File: src/rtl/pll_reset_sequencer_pkg.sv
// Shared definitions for the PLL reset sequencer: FSM state encoding and
// the sizing rule for its internal cycle counters.
package pll_reset_sequencer_pkg;

  typedef enum logic [1:0] {
    WAIT_LOCK = 2'd0,
    STABILIZE = 2'd1,
    HOLD      = 2'd2,
    RUN       = 2'd3
  } state_e;

  // Width wide enough to hold (largest terminal count - 1); never below 1 bit.
  function automatic int cnt_width(input int a, input int b, input int c);
    int m;
    m = a;
    if (b > m) m = b;
    if (c > m) m = c;
    return (m < 2) ? 1 : $clog2(m);
  endfunction

endpackage

File: src/rtl/sync_bit.sv
// N-flop single-bit synchronizer with synchronous clear; a plain shift chain
// so the tools see a clean CDC path.
module sync_bit #(
  parameter int N = 2
) (
  input  logic clock,
  input  logic clear,
  input  logic d,
  output logic q
);

  logic [N-1:0] sync_q;
  logic [N-1:0] sync_d;

  always_comb begin
    sync_d = {sync_q[N-2:0], d};
  end

  // NOTE: sequential state is always written with <= so every flop samples
  // the pre-edge value of its neighbour; a blocking '=' here would collapse
  // the chain into a single stage.
  always_ff @(posedge clock) begin
    if (clear) sync_q <= '0;
    else       sync_q <= sync_d;
  end

  assign q = sync_q[N-1];

endmodule

File: src/rtl/pll_reset_sequencer.sv
// Turns the asynchronous PLL lock into a filtered, synchronous active-high
// domain reset, with a ready flag and saturating lock-loss/glitch counters.
module pll_reset_sequencer
  import pll_reset_sequencer_pkg::*;
#(
  parameter int SYNC_STAGES        = 2,
  parameter int LOCK_STABLE_CYCLES = 65536,
  parameter int RESET_HOLD_CYCLES  = 256,
  parameter int GLITCH_CYCLES      = 4,
  parameter int CNT_W              = 8
) (
  input  logic             clock,
  input  logic             reset,
  input  logic             pll_locked,
  output logic             rst_out,
  output logic             ready,
  output logic [1:0]       state,
  output logic [CNT_W-1:0] lock_loss_count,
  output logic [CNT_W-1:0] glitch_count
);

  localparam int CW = cnt_width(LOCK_STABLE_CYCLES, RESET_HOLD_CYCLES, GLITCH_CYCLES);
  localparam logic [CW-1:0] STABLE_LAST = CW'(LOCK_STABLE_CYCLES - 1);
  localparam logic [CW-1:0] HOLD_LAST   = CW'(RESET_HOLD_CYCLES - 1);
  localparam logic [CW-1:0] GLITCH_LAST = CW'(GLITCH_CYCLES - 1);

  logic lock_s;

  sync_bit #(.N(SYNC_STAGES)) u_lock_sync (
    .clock (clock),
    .clear (reset),
    .d     (pll_locked),
    .q     (lock_s)
  );

  state_e           state_q, state_d;
  logic [CW-1:0]    cnt_q, cnt_d;
  logic [CW-1:0]    gcnt_q, gcnt_d;
  logic             rst_out_q, rst_out_d;
  logic             ready_q, ready_d;
  logic [CNT_W-1:0] loss_q, loss_d;
  logic [CNT_W-1:0] glitch_q, glitch_d;

  // NOTE: every always_comb output gets a default first, so no path through
  // the case statement can leave a signal unassigned and infer a latch.
  always_comb begin
    state_d  = state_q;
    cnt_d    = cnt_q;
    gcnt_d   = gcnt_q;
    loss_d   = loss_q;
    glitch_d = glitch_q;

    unique case (state_q)
      WAIT_LOCK: begin
        cnt_d  = '0;
        gcnt_d = '0;
        if (lock_s) state_d = STABILIZE;
      end
      STABILIZE: begin
        if (!lock_s) begin
          state_d = WAIT_LOCK;
          cnt_d   = '0;
        end else if (cnt_q == STABLE_LAST) begin
          state_d = HOLD;
          cnt_d   = '0;
        end else begin
          cnt_d = cnt_q + 1'b1;
        end
      end
      HOLD: begin
        if (!lock_s) begin
          state_d = WAIT_LOCK;
          cnt_d   = '0;
        end else if (cnt_q == HOLD_LAST) begin
          state_d = RUN;
          cnt_d   = '0;
          gcnt_d  = '0;
        end else begin
          cnt_d = cnt_q + 1'b1;
        end
      end
      RUN: begin
        // A low run shorter than GLITCH_CYCLES that ends high is a glitch.
        if (!lock_s) begin
          if (gcnt_q == GLITCH_LAST) begin
            state_d = WAIT_LOCK;
            gcnt_d  = '0;
            if (loss_q != '1) loss_d = loss_q + 1'b1;
          end else begin
            gcnt_d = gcnt_q + 1'b1;
          end
        end else if (gcnt_q != '0) begin
          gcnt_d = '0;
          if (glitch_q != '1) glitch_d = glitch_q + 1'b1;
        end
      end
      default: state_d = WAIT_LOCK;
    endcase

    rst_out_d = (state_d != RUN);
    ready_d   = (state_d == RUN);
  end

  always_ff @(posedge clock) begin
    if (reset) begin
      state_q   <= WAIT_LOCK;
      cnt_q     <= '0;
      gcnt_q    <= '0;
      rst_out_q <= 1'b1;
      ready_q   <= 1'b0;
      loss_q    <= '0;
      glitch_q  <= '0;
    end else begin
      state_q   <= state_d;
      cnt_q     <= cnt_d;
      gcnt_q    <= gcnt_d;
      rst_out_q <= rst_out_d;
      ready_q   <= ready_d;
      loss_q    <= loss_d;
      glitch_q  <= glitch_d;
    end
  end

  assign rst_out         = rst_out_q;
  assign ready           = ready_q;
  assign state           = state_q;
  assign lock_loss_count = loss_q;
  assign glitch_count    = glitch_q;

endmodule

File: config.mk
export PLATFORM = ihp-sg13g2
export DESIGN_NAME = pll_reset_sequencer
export DESIGN_NICKNAME = d
export VERILOG_FILES = /design/src/rtl/pll_reset_sequencer_pkg.sv /design/src/rtl/sync_bit.sv /design/src/rtl/pll_reset_sequencer.sv
export SDC_FILE = /design/constraint.sdc
export NUM_CORES = 1
export LEC_CHECK = 0
export ABC_AREA = 1
export BUFFER_PORTS_ARGS = -buffer_cell sg13g2_buf_2
export CAP_MARGIN = 0
export CORE_AREA = 18 18 107 132
export DETAILED_ROUTE_END_ITERATION = 6
export DIE_AREA = 0 0 125 150
export GPL_ROUTABILITY_DRIVEN = 1
export HOLD_SLACK_MARGIN = 0.05
export PLACE_DENSITY = 0.71
export SKIP_CTS_REPAIR_TIMING = 1
export SLEW_MARGIN = 20
export SYNTH_ARGS = -nofsm -noshare
export SYNTH_HDL_FRONTEND = slang
export SYNTH_HIERARCHICAL = 1
export SYNTH_SLANG_ARGS = --single-unit
File: constraint.sdc
create_clock -name clock -period 1.6 [get_ports clock]
set_clock_uncertainty 0.2 [all_clocks]
set_input_delay 0.08 -clock clock [delete_from_list [all_inputs] [get_ports clock]]
set_output_delay 0.08 -clock clock [all_outputs]
set_load 0.005 [all_outputs]
File: ihp-sg13g2_excerpts/config.mk
# Some lines of ihp-sg13g2/config.mk
# A value set with ?= is a default, which the design's own settings replace.
export DONT_USE_CELLS += \
sg13g2_lgcp_1 \
sg13g2_sighold \
sg13g2_slgcp_1 \
sg13g2_dfrbp_2
export CORE_MARGIN ?= 17.5
export PLACE_DENSITY ?= 0.65
export MIN_ROUTING_LAYER    ?= Metal2
export MAX_ROUTING_LAYER    ?= Metal5
File: ihp-sg13g2_excerpts/tech.lef
# Some lines of ihp-sg13g2/lef/sg13g2_tech.lef
LAYER Metal2
  TYPE ROUTING ;
  DIRECTION VERTICAL ;
  PITCH 0.48 ;
  WIDTH 0.20 ;
END Metal2
LAYER Metal3
  TYPE ROUTING ;
  DIRECTION HORIZONTAL ;
  PITCH 0.42 ;
  WIDTH 0.20 ;
END Metal3
LAYER Metal4
  TYPE ROUTING ;
  DIRECTION VERTICAL ;
  PITCH 0.48 ;
  WIDTH 0.20 ;
END Metal4
LAYER Metal5
  TYPE ROUTING ;
  DIRECTION HORIZONTAL ;
  PITCH 0.42 ;
  WIDTH 0.20 ;
END Metal5
# Some lines of ihp-sg13g2/lef/sg13g2_stdcell.lef
SITE CoreSite
  CLASS CORE ;
  SIZE 0.48 BY 3.78 ;
END CoreSite
File: ihp-sg13g2_excerpts/setRC.tcl
# Some lines of ihp-sg13g2/setRC.tcl
# Resistance in kohm and capacitance in pF, per um of wire. Final timing uses extracted values instead.
set_layer_rc -layer Metal2 -resistance 2.53519E-03 -capacitance 1.69121E-04
set_layer_rc -layer Metal3 -resistance 1.54329E-03 -capacitance 1.82832E-04
set_layer_rc -layer Metal4 -resistance 6.31424E-04 -capacitance 1.66454E-04
set_layer_rc -layer Metal5 -resistance 6.84051E-04 -capacitance 8.57431E-05
set_wire_rc -signal -resistance 2.07259E-03 -capacitance 1.73072E-04
set_wire_rc -clock -resistance 2.48603E-03 -capacitance 1.44812E-04
File: ihp-sg13g2_excerpts/cells.lib
/* Parts of the Liberty data used for synthesis and timing (excerpt, values as in the source). It
   holds, for a selection of cell families, the type with the most instances after synthesis of run
   1. Some cells of the worst setup path after layout of run 1 are included. Some of that path's
   arcs have their delay table, in full. Of an arc's conditions, only those that set its delay on
   the path are kept. The other tables are samples, cut to their first index points. Other cells,
   attributes and tables are omitted. */
/* ihp-sg13g2/lib/sg13g2_stdcell_typ_1p20V_25C.lib */
library (sg13g2_stdcell_typ_1p20V_25C) {
  delay_model : table_lookup;
  capacitive_load_unit (1,pf);
  leakage_power_unit : "1pW";
  time_unit : "1ns";
  voltage_unit : "1V";
  nom_temperature : 25;
  nom_voltage : 1.2;
  operating_conditions (sg13g2_stdcell_typ_1p20V_25C) {
    process : 1;
    temperature : 25;
    voltage : 1.2;
  }
  power_lut_template (POWER_7x7ds1) {
    variable_1 : input_transition_time;
    variable_2 : total_output_net_capacitance;
  }
  lu_table_template (TIMING_DELAY_7x7ds1) {
    variable_1 : input_net_transition;
    variable_2 : total_output_net_capacitance;
  }
  power_lut_template (passive_POWER_7x1ds1) {
    variable_1 : input_transition_time;
  }
  cell (sg13g2_a21o_1) {
    area : 12.7008;
    pin (X) {
      direction : "output";
      function : "((A1*A2)+B1)";
      max_capacitance : 0.3;
      timing () {
        related_pin : "A1";
        timing_sense : positive_unate;
        timing_type : combinational;
        when : "!B1";
        cell_fall (TIMING_DELAY_7x7ds1) {
          index_1 ("0.0186, 0.0966, 0.174, 0.3294, 0.6408, 1.263, 2.5074");
          index_2 ("0.001, 0.0234, 0.039, 0.0648, 0.108, 0.18, 0.3");
          values ( \
            "0.0920313, 0.15567, 0.191379, 0.249237, 0.345431, 0.50541, 0.771917", \
            "0.121914, 0.18623, 0.222115, 0.27992, 0.376049, 0.536137, 0.802504", \
            "0.142003, 0.208081, 0.244239, 0.302252, 0.39852, 0.558587, 0.824769", \
            "0.171254, 0.24099, 0.277612, 0.336056, 0.432499, 0.592608, 0.85904", \
            "0.209216, 0.28636, 0.324124, 0.382978, 0.479533, 0.63979, 0.906487", \
            "0.254496, 0.345753, 0.386177, 0.447115, 0.543385, 0.703412, 0.970003", \
            "0.310362, 0.422948, 0.468375, 0.53322, 0.633791, 0.795325, 1.06228" \
          );
        }
      }
    }
    pin (A1) {
      direction : "input";
      capacitance : 0.00271758;
    }
    pin (A2) {
      direction : "input";
      capacitance : 0.00280734;
    }
    pin (B1) {
      direction : "input";
      capacitance : 0.00263163;
    }
  }
  cell (sg13g2_dfrbpq_1) {
    area : 48.9888;
    cell_leakage_power : 510.516;
    pin (Q) {
      direction : "output";
      function : "IQ";
      max_capacitance : 0.3;
    }
    pin (CLK) {
      direction : "input";
      capacitance : 0.00276968;
      internal_power () {
        rise_power (passive_POWER_7x1ds1) {
          index_1 ("0.0186, 0.0966, 0.174");
          values ( \
            "0.0110468, 0.0106605, 0.0106869" \
          );
        }
      }
    }
    pin (D) {
      direction : "input";
      capacitance : 0.00141962;
    }
    pin (RESET_B) {
      direction : "input";
      capacitance : 0.00508666;
    }
    ff (IQ,IQN) {
      clear : "RESET_B'";
      clocked_on : "CLK";
      next_state : "D";
    }
  }
  cell (sg13g2_dfrbpq_2) {
    area : 50.8032;
    pin (Q) {
      direction : "output";
      function : "IQ";
      max_capacitance : 0.6;
      timing () {
        related_pin : "CLK";
        timing_sense : non_unate;
        timing_type : rising_edge;
        cell_rise (TIMING_DELAY_7x7ds1) {
          index_1 ("0.0186, 0.0966, 0.174, 0.3294, 0.6408, 1.263, 2.5074");
          index_2 ("0.001, 0.0468, 0.078, 0.1296, 0.216, 0.36, 0.6");
          values ( \
            "0.167479, 0.239245, 0.282804, 0.354412, 0.474129, 0.673521, 1.006", \
            "0.205028, 0.276785, 0.320311, 0.392013, 0.511729, 0.711206, 1.04357", \
            "0.230715, 0.302456, 0.345941, 0.417511, 0.537241, 0.736556, 1.0695", \
            "0.269105, 0.340814, 0.384362, 0.455974, 0.575667, 0.774967, 1.10725", \
            "0.3243, 0.396061, 0.439583, 0.511148, 0.630938, 0.830225, 1.16242", \
            "0.400433, 0.47233, 0.515871, 0.587529, 0.707205, 0.906748, 1.23883", \
            "0.502744, 0.575123, 0.618683, 0.690349, 0.810033, 1.00941, 1.34157" \
          );
        }
      }
    }
    pin (CLK) {
      direction : "input";
      capacitance : 0.00277906;
    }
    pin (D) {
      direction : "input";
      capacitance : 0.00142328;
    }
    pin (RESET_B) {
      direction : "input";
      capacitance : 0.00513072;
    }
    ff (IQ,IQN) {
      clear : "RESET_B'";
      clocked_on : "CLK";
      next_state : "D";
    }
  }
  cell (sg13g2_inv_1) {
    area : 5.4432;
    cell_leakage_power : 63.0032;
    pin (Y) {
      direction : "output";
      function : "!(A)";
      max_capacitance : 0.3;
    }
    pin (A) {
      direction : "input";
      capacitance : 0.00286745;
    }
  }
  cell (sg13g2_nand2_1) {
    area : 7.2576;
    cell_leakage_power : 81.2456;
    pin (Y) {
      direction : "output";
      function : "!(A*B)";
      max_capacitance : 0.3;
    }
    pin (A) {
      direction : "input";
      capacitance : 0.00288593;
    }
    pin (B) {
      direction : "input";
      capacitance : 0.00297812;
    }
  }
  cell (sg13g2_nor2_1) {
    area : 7.2576;
    cell_leakage_power : 82.9235;
    pin (Y) {
      direction : "output";
      function : "!(A+B)";
      max_capacitance : 0.3;
      internal_power () {
        related_pin : "B";
        rise_power (POWER_7x7ds1) {
          index_1 ("0.0186, 0.0966, 0.174");
          index_2 ("0.001, 0.0234, 0.039");
          values ( \
            "0.00214703, 0.00254861, 0.00255102", \
            "0.00206685, 0.00230515, 0.00233929", \
            "0.00221496, 0.00228389, 0.00230219" \
          );
        }
      }
    }
    pin (A) {
      direction : "input";
      capacitance : 0.00304068;
    }
    pin (B) {
      direction : "input";
      capacitance : 0.00291906;
    }
  }
}
=== After elaboration in Yosys (flattened, before gate mapping) ===
Cells that the tools add are included.

* Add/subtract/negate cells: 4
* Bitwise gates (word level): 1
* Multiplexer cells: 19
* Equality and inequality tests: 13
* Reductions and logical operators: 7

{| class="wikitable"
|+ Operators by type and width
! operator !! count
|-
| $mux W16 || 9
|-
| $pmux W16 S3 || 2
|-
| $add A16 B1 Y16 const B || 2
|-
| $add A8 B1 Y8 const B || 2
|-
| $eq A16 B16 Y1 const B || 1
|-
| $eq A16 B2 Y1 const B || 1
|-
| $eq A16 B8 Y1 const B || 1
|-
| $ne A8 B8 Y1 const B || 2
|-
| $reduce_bool A16 Y1 || 1
|-
| $mux W2 || 7
|-
| $reduce_and A4 Y1 || 3
|-
| $pmux W2 S4 || 1
|-
| $eq A2 B2 Y1 const B || 3
|-
| $reduce_bool A3 Y1 || 2
|-
| $ne A2 B2 Y1 const B || 2
|-
| $ne A3 B3 Y1 const B || 1
|-
| $eq A2 B1 Y1 const B || 1
|-
| $logic_not A2 Y1 || 1
|-
| $ne A2 B1 Y1 const B || 1
|-
| $not A1 Y1 || 1
|}

* Output and inout bits: 20
* Bits in registers: 54
* Word-level logic and storage cells: 52

=== Longest topological paths before layout ===
Gate-level depths: netlist of run 1.

* Depth after elaboration: 5
* Gate-level depth with buffers: 12
* Depth with buffers taken out: 12

=== Hierarchy ===
The synthesis of run 1 kept the hierarchy.

{| class="wikitable"
|+ Modules (own cells, without submodules)
! module !! seq. area each (um^2) !! cells an instance !! times used !! area an instance (um^2)
|-
| pll_reset_sequencer || 2,547.4 || 327 || 1 || 4,828.0
|-
| sync_bit || 98.0 || 7 || 1 || 141.5
|}

=== Least setup slack after synthesis of run 1 ===
Ideal clock, no wire load.

* Path type: reg2reg
* Start: register cnt_q[0]
* End: register state_q[0], in the netlist state[0]
* Stages on the path, launching flop included: 9
* Required time: 1.281 ns
* Slack: 0.203 ns
* Arrival time: 1.078 ns
* Cells stage by stage: dfrbpq_1 nand3_1 nor2b_1 nand4_1 nor2_2 nand3_1 nor2_2 nand4_1 a21o_1

* Word-level cells in the longest chain between the ends: 4

{| class="wikitable"
|+ RTL lines
! item !! RTL line !! RTL
|-
| start: declaration || pll_reset_sequencer.sv:37 || <nowiki>logic [CW-1:0] cnt_q, cnt_d;</nowiki>
|-
| start signal: assignment || pll_reset_sequencer.sv:115 || <nowiki>cnt_q <= cnt_d;</nowiki>
|-
| $eq A16 B8 Y1 / $eq A16 B16 Y1 (equally long branches) || pll_reset_sequencer.sv:74, pll_reset_sequencer.sv:63 ||
|-
| $mux W2 (on tied branches) || pll_reset_sequencer.sv:74, pll_reset_sequencer.sv:63 ||
|-
| $mux W2 (on tied branches) || pll_reset_sequencer.sv:71, pll_reset_sequencer.sv:60 ||
|-
| $pmux W2 S4 * || pll_reset_sequencer.sv:53 || <nowiki>unique case (state_q)</nowiki>
|-
| end signal: assignment || pll_reset_sequencer.sv:114 || <nowiki>state_q <= state_d;</nowiki>
|-
| end: declaration || pll_reset_sequencer.sv:36 || <nowiki>state_e state_q, state_d;</nowiki>
|}

Mark *: on every way between the ends. The rest lies on a longest branch, timed or not.
A chain may end at the register's enable or synchronous reset.

=== Worst setup path after layout of run 1 ===
Ends and elaborated chain as after synthesis.

=== Cells and area after synthesis of run 1, for the excerpt's cell types ===
{| class="wikitable"
|+ Instances and area
! library cell !! count !! area of all instances (um^2)
|-
| nor2_1 || 60 || 435.5
|-
| dfrbpq_1 || 54 || 2,645.4
|-
| nand2_1 || 39 || 283.0
|-
| inv_1 || 33 || 179.6
|-
| a21o_1 || 1 || 12.7
|-
| types not in the excerpt (21) || 147 || 1,413.3
|-
| all cells || 334 || 4,969.5
|}

=== Slew, load and delay along the final worst setup path of run 1 ===
With extracted wires. A load is pins plus wire; the timer also models wire resistance, so a delay can differ from the table's value at that load.

* Path type: reg2reg
* Clock arrival at the launching flip-flop: 0.2337 ns

{| class="wikitable"
|+ Arcs
! library cell !! pins !! transitions !! wire delay to the input (ns) !! slew at the input (ns) !! output load (pF) !! cell delay (ns) !! arrival at the output (ns)
|-
| dfrbpq_2 || CLK->Q || rise->rise || 0.0000 || 0.0466 || 0.0184 || 0.2081 || 0.4418
|-
| nand3_1 || C->Y || rise->fall || 0.0003 || 0.0499 || 0.0069 || 0.1035 || 0.5456
|-
| nor2b_1 || A->Y || fall->rise || 0.0000 || 0.0843 || 0.0039 || 0.0730 || 0.6187
|-
| nand4_1 || A->Y || rise->fall || 0.0000 || 0.0616 || 0.0131 || 0.1703 || 0.7890
|-
| nor2_2 || A->Y || fall->rise || 0.0001 || 0.1748 || 0.0149 || 0.1283 || 0.9175
|-
| nand3_1 || C->Y || rise->fall || 0.0001 || 0.0919 || 0.0115 || 0.1472 || 1.0648
|-
| nor2_2 || A->Y || fall->rise || 0.0001 || 0.1192 || 0.0192 || 0.1291 || 1.1940
|-
| nand4_1 || A->Y || rise->fall || 0.0003 || 0.1016 || 0.0080 || 0.1434 || 1.3376
|-
| a21o_1 || A1->X || fall->fall || 0.0001 || 0.1286 || 0.0043 || 0.1397 || 1.4775
|}

* Arrival time: 1.4775 ns
* Required time: 1.5247 ns
* Slack: 0.0472 ns

==> results of run 1 <==
-- worst max path at each step --
stage	start	end	slack [ps]
floorplan	cnt_q[0]	state[0]	200
global placement	cnt_q[0]	state[0]	50
global route	cnt_q[0]	cnt_q[15]	-110
detailed placement	gcnt_q[13]	lock_loss_count[2]	30
finish	cnt_q[0]	state[0]	50
CTS	cnt_q[13]	gcnt_q[5]	0.6
-- worst min-delay path: cells and delay by family, from the launching register on --
| kind | cells | cell delay, ps |
|---|---|---|
| flip-flops | 1 | 180 |
| AND/OR/NAND/NOR | 1 | 20 |
| buffers and inverters | 1 | 30 |
-- metrics by stage --
step | setup TNS [ps] | cell area [µm²]
4_1_cts | 0 | 5840
3_5_place_dp | 0 | 5700
6_report | 0 | 6150
2_1_floorplan | 0 | 5350
3_3_place_gp | 0 | 5700
5_1_grt | -737 | 6150
-- power groups by stage --
stage               clock, W  sequential (W)  combinational, W
global placement           0         0.00185         0.0000381
detailed placement         0         0.00185         0.0000382
finish              0.000488         0.00182         0.0000468
global route        0.000553         0.00182         0.0000532
CTS                 0.000508         0.00182         0.0000382
floorplan                  0         0.00185         0.0000270
-- cell usage in the layout, fill, tap and decap left out, types with 10 or more instances in the layout --
master,instances
tiehi,54
nor2_1,53
dfrbpq_1,47
buf_1,44
nand2_1,37
inv_1,35
nor3_1,28
buf_2,23
nand3_1,17
a21oi_1,17
o21ai_1,13
nor2_2,12
nor2b_1,11
buf_4,10
-- layer usage --
layer,up-vias,GRT usage
Metal5,-,0
Metal4,0,0
Metal3,55,0.0800
Metal2,1077,0.175
Metal1,1333,-
-- cell families after synthesis --
group | count (synthesis) | synth area share
flops | 54 | 0.532
simple gates | 193 | 0.327
xor+xnor | 6 | 0.0175
other cells | 2 | 0.00292
compound gates | 36 | 0.0690
buf+inv | 43 | 0.0515
-- flip-flops by register name, summed over array words and instances (netlist names) --
name / cells
ready: 1
state: 2
glitch_count: 8
rst_out: 1
cnt_q: 16
gcnt_q: 16
u_lock_sync/sync_q: 2
lock_loss_count: 8
-- area by class of cell --
cell class | count | area share
Sequential cell | 54 | 0.432
Multi-Input combinational cell | 235 | 0.344
Timing Repair Buffer | 73 | 0.104
Tie cell | 54 | 0.0637
Inverter | 37 | 0.0339
Clock buffer | 9 | 0.0212
Clock inverter | 2 | 0.00177
==> impl_metrics.json, run 1 <==
{
  "status": "completed",
  "pwr-share-comb": 0.020,
  "path_class": "reg -> reg",
  "tapCellCount": 0,
  "root_buffer": "buf_4",
  "critPathSlowestCell": "dfrbpq_2",
  "ant_nets": 0,
  "antenna_cells": 0,
  "wl_per_cell_um": 17.5,
  "grt_pass1_vias": 2325,
  "die_x_um": 125,
  "seq_area_frac_synth": 0.532,
  "yosys_most_used_dff": "dfrbpq_1",
  "rsz0062_at_grt": "yes",
  "yosys-top-cells-count": "nor2_1, dfrbpq_1, nand2_1, inv_1, nor3_1",
  "antenna_found_initial": 0,
  "period_minus_slack_ps": 1550,
  "synth_most_common_cell": "nor2_1",
  "clkTransAtPathRegs_ps": 50,
  "yosysWarnings": 4,
  "hold_class": "reg -> reg",
  "utilization": 0.636,
  "power.internal_w": 0.00204,
  "p_sw_frac": 0.132,
  "reg2reg_from": "cnt_q[0]",
  "rr_worst_depth": 8,
  "dr_wl_metal4_um": 241,
  "overflow": 0,
  "clock_latency_ps": 240,
  "htreeDepth": 3,
  "synth_area_um2": 4970,
  "layout.nets": 467,
  "die-area_um2": 18800,
  "io_pins": 23,
  "synth_area_leaders": "dfrbpq_1, nor2_1, nand2_1, nor3_1, inv_1",
  "cts_tree": "done",
  "critPathCaptureType": "register",
  "multi_input_area_um2": 2120,
  "grt_max_degree": 9,
  "synthCells": 334,
  "hold_end": "u_lock_sync/sync_q[1]",
  "route.detailed.drc": 0,
  "track_usage": 0.0605,
  "die_height_um": 150,
  "path_depth": 8,
  "numCtsBuffers": 9,
  "fill_cells": 542,
  "worst_slack_ps": 47.2,
  "cpPeakStageDelay_ps": 210,
  "synth-seq-cells": 54,
  "synth_top_area_cell": "dfrbpq_1",
  "worst_path_dominant_cell_family": "simple AND/OR/NAND/NOR gates",
  "vias_per_cell": 5.31,
  "critPathLaunchType": "register",
  "slew_headroom": 0.914,
  "start_util": 0.513,
  "fmax_ghz": 0.644,
  "r2r_slack_ps": 50,
  "cp.required_ps": 1520,
  "whs_ps": 56.7,
  "core_region_area_um2": 9680,
  "yosys.cell_types.count": 26,
  "p_clk_frac": 0.207,
  "clock_sinks": 54,
  "placementRows": 29,
  "drive_above_1_share": 0.151,
  "total_power_w": 0.00235,
  "dpl.hpwl_um": 6040,
  "timing.rr.end": "state[0]",
  "syn_avg_cell_area_um2": 14.9,
  "hold_viol_final": 0,
  "worst_slew_pin_slew_ps": 215,
  "drv_fanout": 0,
  "grt_pass1_wl_um": 12900,
  "vias": 2465,
  "area_delta_synth_final_pct": 23.8,
  "power.ir.vdd_worst_mv": 4.22,
  "first_iter_violations": 91,
  "synth_top_area_share": 0.532,
  "top_layer_used": "Metal4",
  "setup_viol_count_final": 0,
  "drt-metal2-wl_um": 5000,
  "clockBufferDepth": 2,
  "p_leak_nw": 238,
  "finalWirelength_um": 8110,
  "dpl_worst_slack_ps": 32.9,
  "crit_fanout": 5,
  "finalCritPeriodShare": 0.970,
  "drv_slew": 0,
  "power_density_nw_per_um2": 383,
  "path_cells": "nand3_1 > nor2b_1 > nand4_1 > nor2_2 > nand3_1 > nor2_2 > nand4_1 > a21o_1",
  "path_buf_inv": 0,
  "worstHoldStart": "u_lock_sync/sync_q[0]",
  "drv_cap": 0,
  "crit_arrival_ps": 1480,
  "worstHoldPathCells": 2,
  "place_congestion": 0.436,
  "switchingPower_w": 0.000311,
  "port_buffers": 22,
  "dp.cells": 427,
  "drtPass1Iterations": 4,
  "regArea_um2": 2660,
  "pwr-share-seq": 0.773,
  "wl_metal3_um": 2860,
  "final_cells": 464
}
Power figures use the tool's default switching activity.
==> inputs of run 2 (changes only) <==
- PLACE_DENSITY: 0.71 -> 0.74
- RECOVER_POWER: default -> 50
- clock period: 1.6 -> 1.4 ns (I/O delays scaled with it)
==> impl_metrics.json, run 2 (same netlist as run 1, synthesis figures left out) <==
{
  "status": "finished with violations",
  "violations": "setup timing",
  "dp.cells": 492,
  "utilization": 0.698,
  "area_delta_synth_final_pct": 36.0,
  "drv_slew": 0,
  "layout.nets": 529,
  "finalWirelength_um": 9230,
  "grt_max_degree": 9,
  "clkTransAtPathRegs_ps": 50,
  "hold_end": "u_lock_sync/sync_q[1]",
  "worst_slack_ps": -156,
  "setup_viol_count_final": 20,
  "die_x_um": 125,
  "first_iter_violations": 131,
  "hold_viol_final": 0,
  "final_cells": 526,
  "slew_headroom": 0.914,
  "worst_path_dominant_cell_family": "simple AND/OR/NAND/NOR gates",
  "ant_nets": 0,
  "reg2reg_from": "cnt_q[2]",
  "stdcell_area_um2": 6760,
  "placementRows": 29,
  "p_leak_nw": 208,
  "core_region_area_um2": 9680,
  "period_minus_slack_ps": 1560,
  "rsz0062_at_grt": "yes",
  "clock_latency_ps": 230,
  "path_buf_inv": 0,
  "numCtsBuffers": 9,
  "htreeDepth": 3,
  "grt_pass1_vias": 2546,
  "crit_fanout": 4,
  "fill_cells": 504,
  "overflow": 0,
  "drv_fanout": 0,
  "root_buffer": "buf_4",
  "wl_per_cell_um": 17.5,
  "io_pins": 23,
  "cts_tree": "done",
  "fmax_ghz": 0.643,
  "track_usage": 0.0661,
  "route.detailed.drc": 0,
  "timing.rr.end": "state[0]",
  "drtPass1Iterations": 4,
  "placed_area_um2": 6160,
  "clock_sinks": 54,
  "die-area_um2": 18800,
  "antenna_cells": 0,
  "critPathCaptureType": "register",
  "worst_slew_pin_slew_ps": 216,
  "cp.required_ps": 1320,
  "final_cell_mix": "buf_1, tiehi, nor2_1",
  "grt_pass1_wl_um": 14100,
  "finalCritPeriodShare": 1.11,
  "antenna_found_initial": 0,
  "r2r_slack_ps": -160,
  "critPathSlowestCell": "dfrbpq_2",
  "vias_per_cell": 5.07,
  "crit_arrival_ps": 1480,
  "place_congestion": 0.451,
  "layout_commonest_cell": "buf_1",
  "tapCellCount": 0,
  "vias": 2668,
  "start_util": 0.513,
  "path_cells": "nand3_1 > nor2b_1 > nand4_1 > nor2_2 > nand3_1 > nor2_2 > nand4_1 > a21o_1",
  "worstHoldStart": "u_lock_sync/sync_q[0]",
  "cpPeakStageDelay_ps": 200,
  "path_class": "reg -> reg",
  "reg.largest.list": "cnt_q (16), gcnt_q (16)",
  "rr_worst_depth": 8,
  "dpl.hpwl_um": 6590,
  "whs_ps": 61.3,
  "worstHoldPathCells": 2,
  "power.ir.vdd_worst_mv": 5.41,
  "power_density_nw_per_um2": 399,
  "port_buffers": 22,
  "drv_cap": 0,
  "die_height_um": 150,
  "critPathLaunchType": "register",
  "clockBufferDepth": 2,
  "hold_class": "reg -> reg",
  "drive_above_1_share": 0.203
}
run 2: worst max path at each step:
stage                         from    endpoint  slack (ps)  depth (start not counted)
after floorplan           cnt_q[0]    state[0]           3                          8
after global placement    state[1]   gcnt_q[4]         -80                          8
after detailed placement  state[1]  gcnt_q[11]        -130                          8
after CTS                 state[1]  gcnt_q[11]        -140                          8
after global routing      cnt_q[0]    state[1]        -270                          8
final                     cnt_q[2]    state[0]        -160                          8
run 2: power breakdown:
part           total [W]  internal (W)  switching, W
registers        0.00208       0.00208    0.00000131
logic          0.0000570     0.0000162     0.0000408
clock network   0.000562      0.000241      0.000320
total            0.00270       0.00234      0.000362
run 2: worst reg2reg max path, delay by kind of cell (launching register included):
kind	cells	stage delay [ps]
AND/OR/NAND/NOR	7	900
AO/OA/AOI/OAI	1	150
flip-flops	1	200
run 2: per-stage QoR:
step	TNS, ps	total power (W)	setup slack (ps)
final	-1970	0.00270	-156
after global routing	-5580	0.00278	-268
after CTS	-2190	0.00271	-144
after detailed placement	-1750	0.00216	-130
after global placement	-1080	0.00215	-81.8
after floorplan	0	0.00214	2.89
run 2: cell type report:
type / instances / area (µm²) / area share
multi-input cells: 235 / 2300 / 0.340
clock buffers: 9 / 131 / 0.0193
tie cells: 54 / 392 / 0.0580
repair buffers: 135 / 1040 / 0.154
inverters: 37 / 218 / 0.0322
clock inverters: 2 / 10.9 / 0.00161
flip-flops and latches: 54 / 2670 / 0.395
run 2: layer usage:
layer,share of wire,up-vias,global-route usage,wire length (µm)
Metal1,-,1464,-,-
Metal2,0.64,1170,0.195,5880
Metal3,0.34,34,0.0850,3160
Metal4,0.020,0,0,183
Metal5,0,-,0,0
==> inputs of run 3 (changes only) <==
- PLACE_DENSITY: 0.74 -> 0.71
- SETUP_SLACK_MARGIN: default -> 0.3
- clock period: 1.4 -> 1.7 ns (I/O delays scaled with it)
==> impl_metrics.json, run 3 (same netlist as run 1, synthesis figures left out) <==
{
  "status": "completed",
  "first_iter_violations": 134,
  "layout.nets": 485,
  "drive_above_1_share": 0.205,
  "clockBufferDepth": 2,
  "io_pins": 23,
  "die_x_um": 125,
  "htreeDepth": 3,
  "ant_nets": 0,
  "hold_class": "reg -> reg",
  "die_height_um": 150,
  "track_usage": 0.0625,
  "final_cell_mix": "buf_1, tiehi, nor2_1",
  "placed_area_um2": 5620,
  "place_congestion": 0.436,
  "drv_cap": 0,
  "clock_sinks": 54,
  "grt_max_degree": 9,
  "placementRows": 29,
  "drv_slew": 0,
  "fmax_ghz": 0.600,
  "fill_cells": 537,
  "dr_wl_metal4_um": 206,
  "crit_fanout": 4,
  "wl_metal3_um": 3000,
  "cts_tree": "done",
  "route.detailed.drc": 0,
  "finalCritPeriodShare": 0.980,
  "worstHoldPathCells": 2,
  "cp.required_ps": 1600,
  "drv_fanout": 0,
  "reg.largest.list": "cnt_q (16), gcnt_q (16)",
  "antenna_cells": 0,
  "power.ir.vdd_worst_mv": 3.94,
  "layout_commonest_cell": "buf_1",
  "area_delta_synth_final_pct": 29.4,
  "stdcell_area_um2": 6430,
  "grt_pass1_wl_um": 13200,
  "finalWirelength_um": 8810,
  "worst_slew_pin_slew_ps": 329,
  "vias": 2534,
  "die-area_um2": 18800,
  "dpl.hpwl_um": 6120,
  "slew_headroom": 0.869,
  "rr_worst_depth": 9,
  "crit_arrival_ps": 1570,
  "vias_per_cell": 5.26,
  "grt_pass1_vias": 2298,
  "drtPass1Iterations": 5,
  "critPathCaptureType": "register",
  "root_buffer": "buf_4",
  "clock_latency_ps": 240,
  "antenna_found_initial": 0,
  "p_leak_nw": 222,
  "period_minus_slack_ps": 1670,
  "critPathLaunchType": "register",
  "core_region_area_um2": 9680,
  "power_density_nw_per_um2": 347,
  "numCtsBuffers": 9,
  "setup_viol_count_final": 0,
  "clkTransAtPathRegs_ps": 60,
  "tapCellCount": 0,
  "start_util": 0.513,
  "hold_viol_final": 0,
  "path_class": "reg -> reg",
  "rsz0062_at_grt": "yes",
  "overflow": 0,
  "port_buffers": 22,
  "total_power_w": 0.00223,
  "drt-metal2-wl_um": 5580,
  "wl_per_cell_um": 18.3,
  "utilization": 0.664
}
## run 3: cell types whose count changed in the layout (fill, tap and decap cells not counted), moves of 5 or more
cell	previous run	this run
nor3_1	15	21
nor2_1	44	49
buf_1	116	74
nor3_2	18	12
buf_2	15	10
dfrbpq_1	42	35
dfrbpq_2	12	19
nor2_2	21	16
## run 3: worst max-delay path, cell delays in order, from the launching register on
cell	delay [ps]
dfrbpq_2	210
nand3_1	110
nor2b_1	100
nand4_1	140
buf_2	120
nor2_2	60
nand3_1	140
nor2_2	150
nand4_1	170
o21ai_1	130
## run 3: cell type report
type,count,area [µm²],share of cell area
repair buffers,91,762,0.118
clock buffers,9,131,0.0203
tie cells,54,392,0.0609
flip-flops and latches,54,2680,0.417
clock inverters,2,10.9,0.00169
multi-input cells,235,2250,0.349
inverters,37,210,0.0327
## run 3: report_power, final
group | total, W | switching, W | internal, W
clock network | 0.000469 | 0.000270 | 0.000199
logic | 0.0000482 | 0.0000334 | 0.0000148
registers | 0.00171 | 0.00000139 | 0.00171
## run 3: final timing paths
check                             start                    end  slack, ps
hold reg to reg   u_lock_sync/sync_q[0]  u_lock_sync/sync_q[1]         60
hold / removal    u_lock_sync/sync_q[0]  u_lock_sync/sync_q[1]         60
setup / recovery               cnt_q[1]               state[1]         30
setup reg to reg               cnt_q[1]               state[1]         30
## run 3: routing by layer
layer | GRT usage | share of wire
Metal2 | 0.182 | 0.63
Metal3 | 0.0821 | 0.34
Metal4 | 0 | 0.023
Metal5 | 0 | 0.0027
## run 3: per-stage QoR
step           cells  setup slack [ps]  hold slack [ps]  TNS, ps
6_report         482              33.9             60.4        0
5_1_grt          482              -100             70.1     -318
4_1_cts          429              15.4             -229        0
3_5_place_dp     418              49.9             33.8        0
3_3_place_gp     418              72.6             28.6        0
2_1_floorplan    386               303            -61.6        0
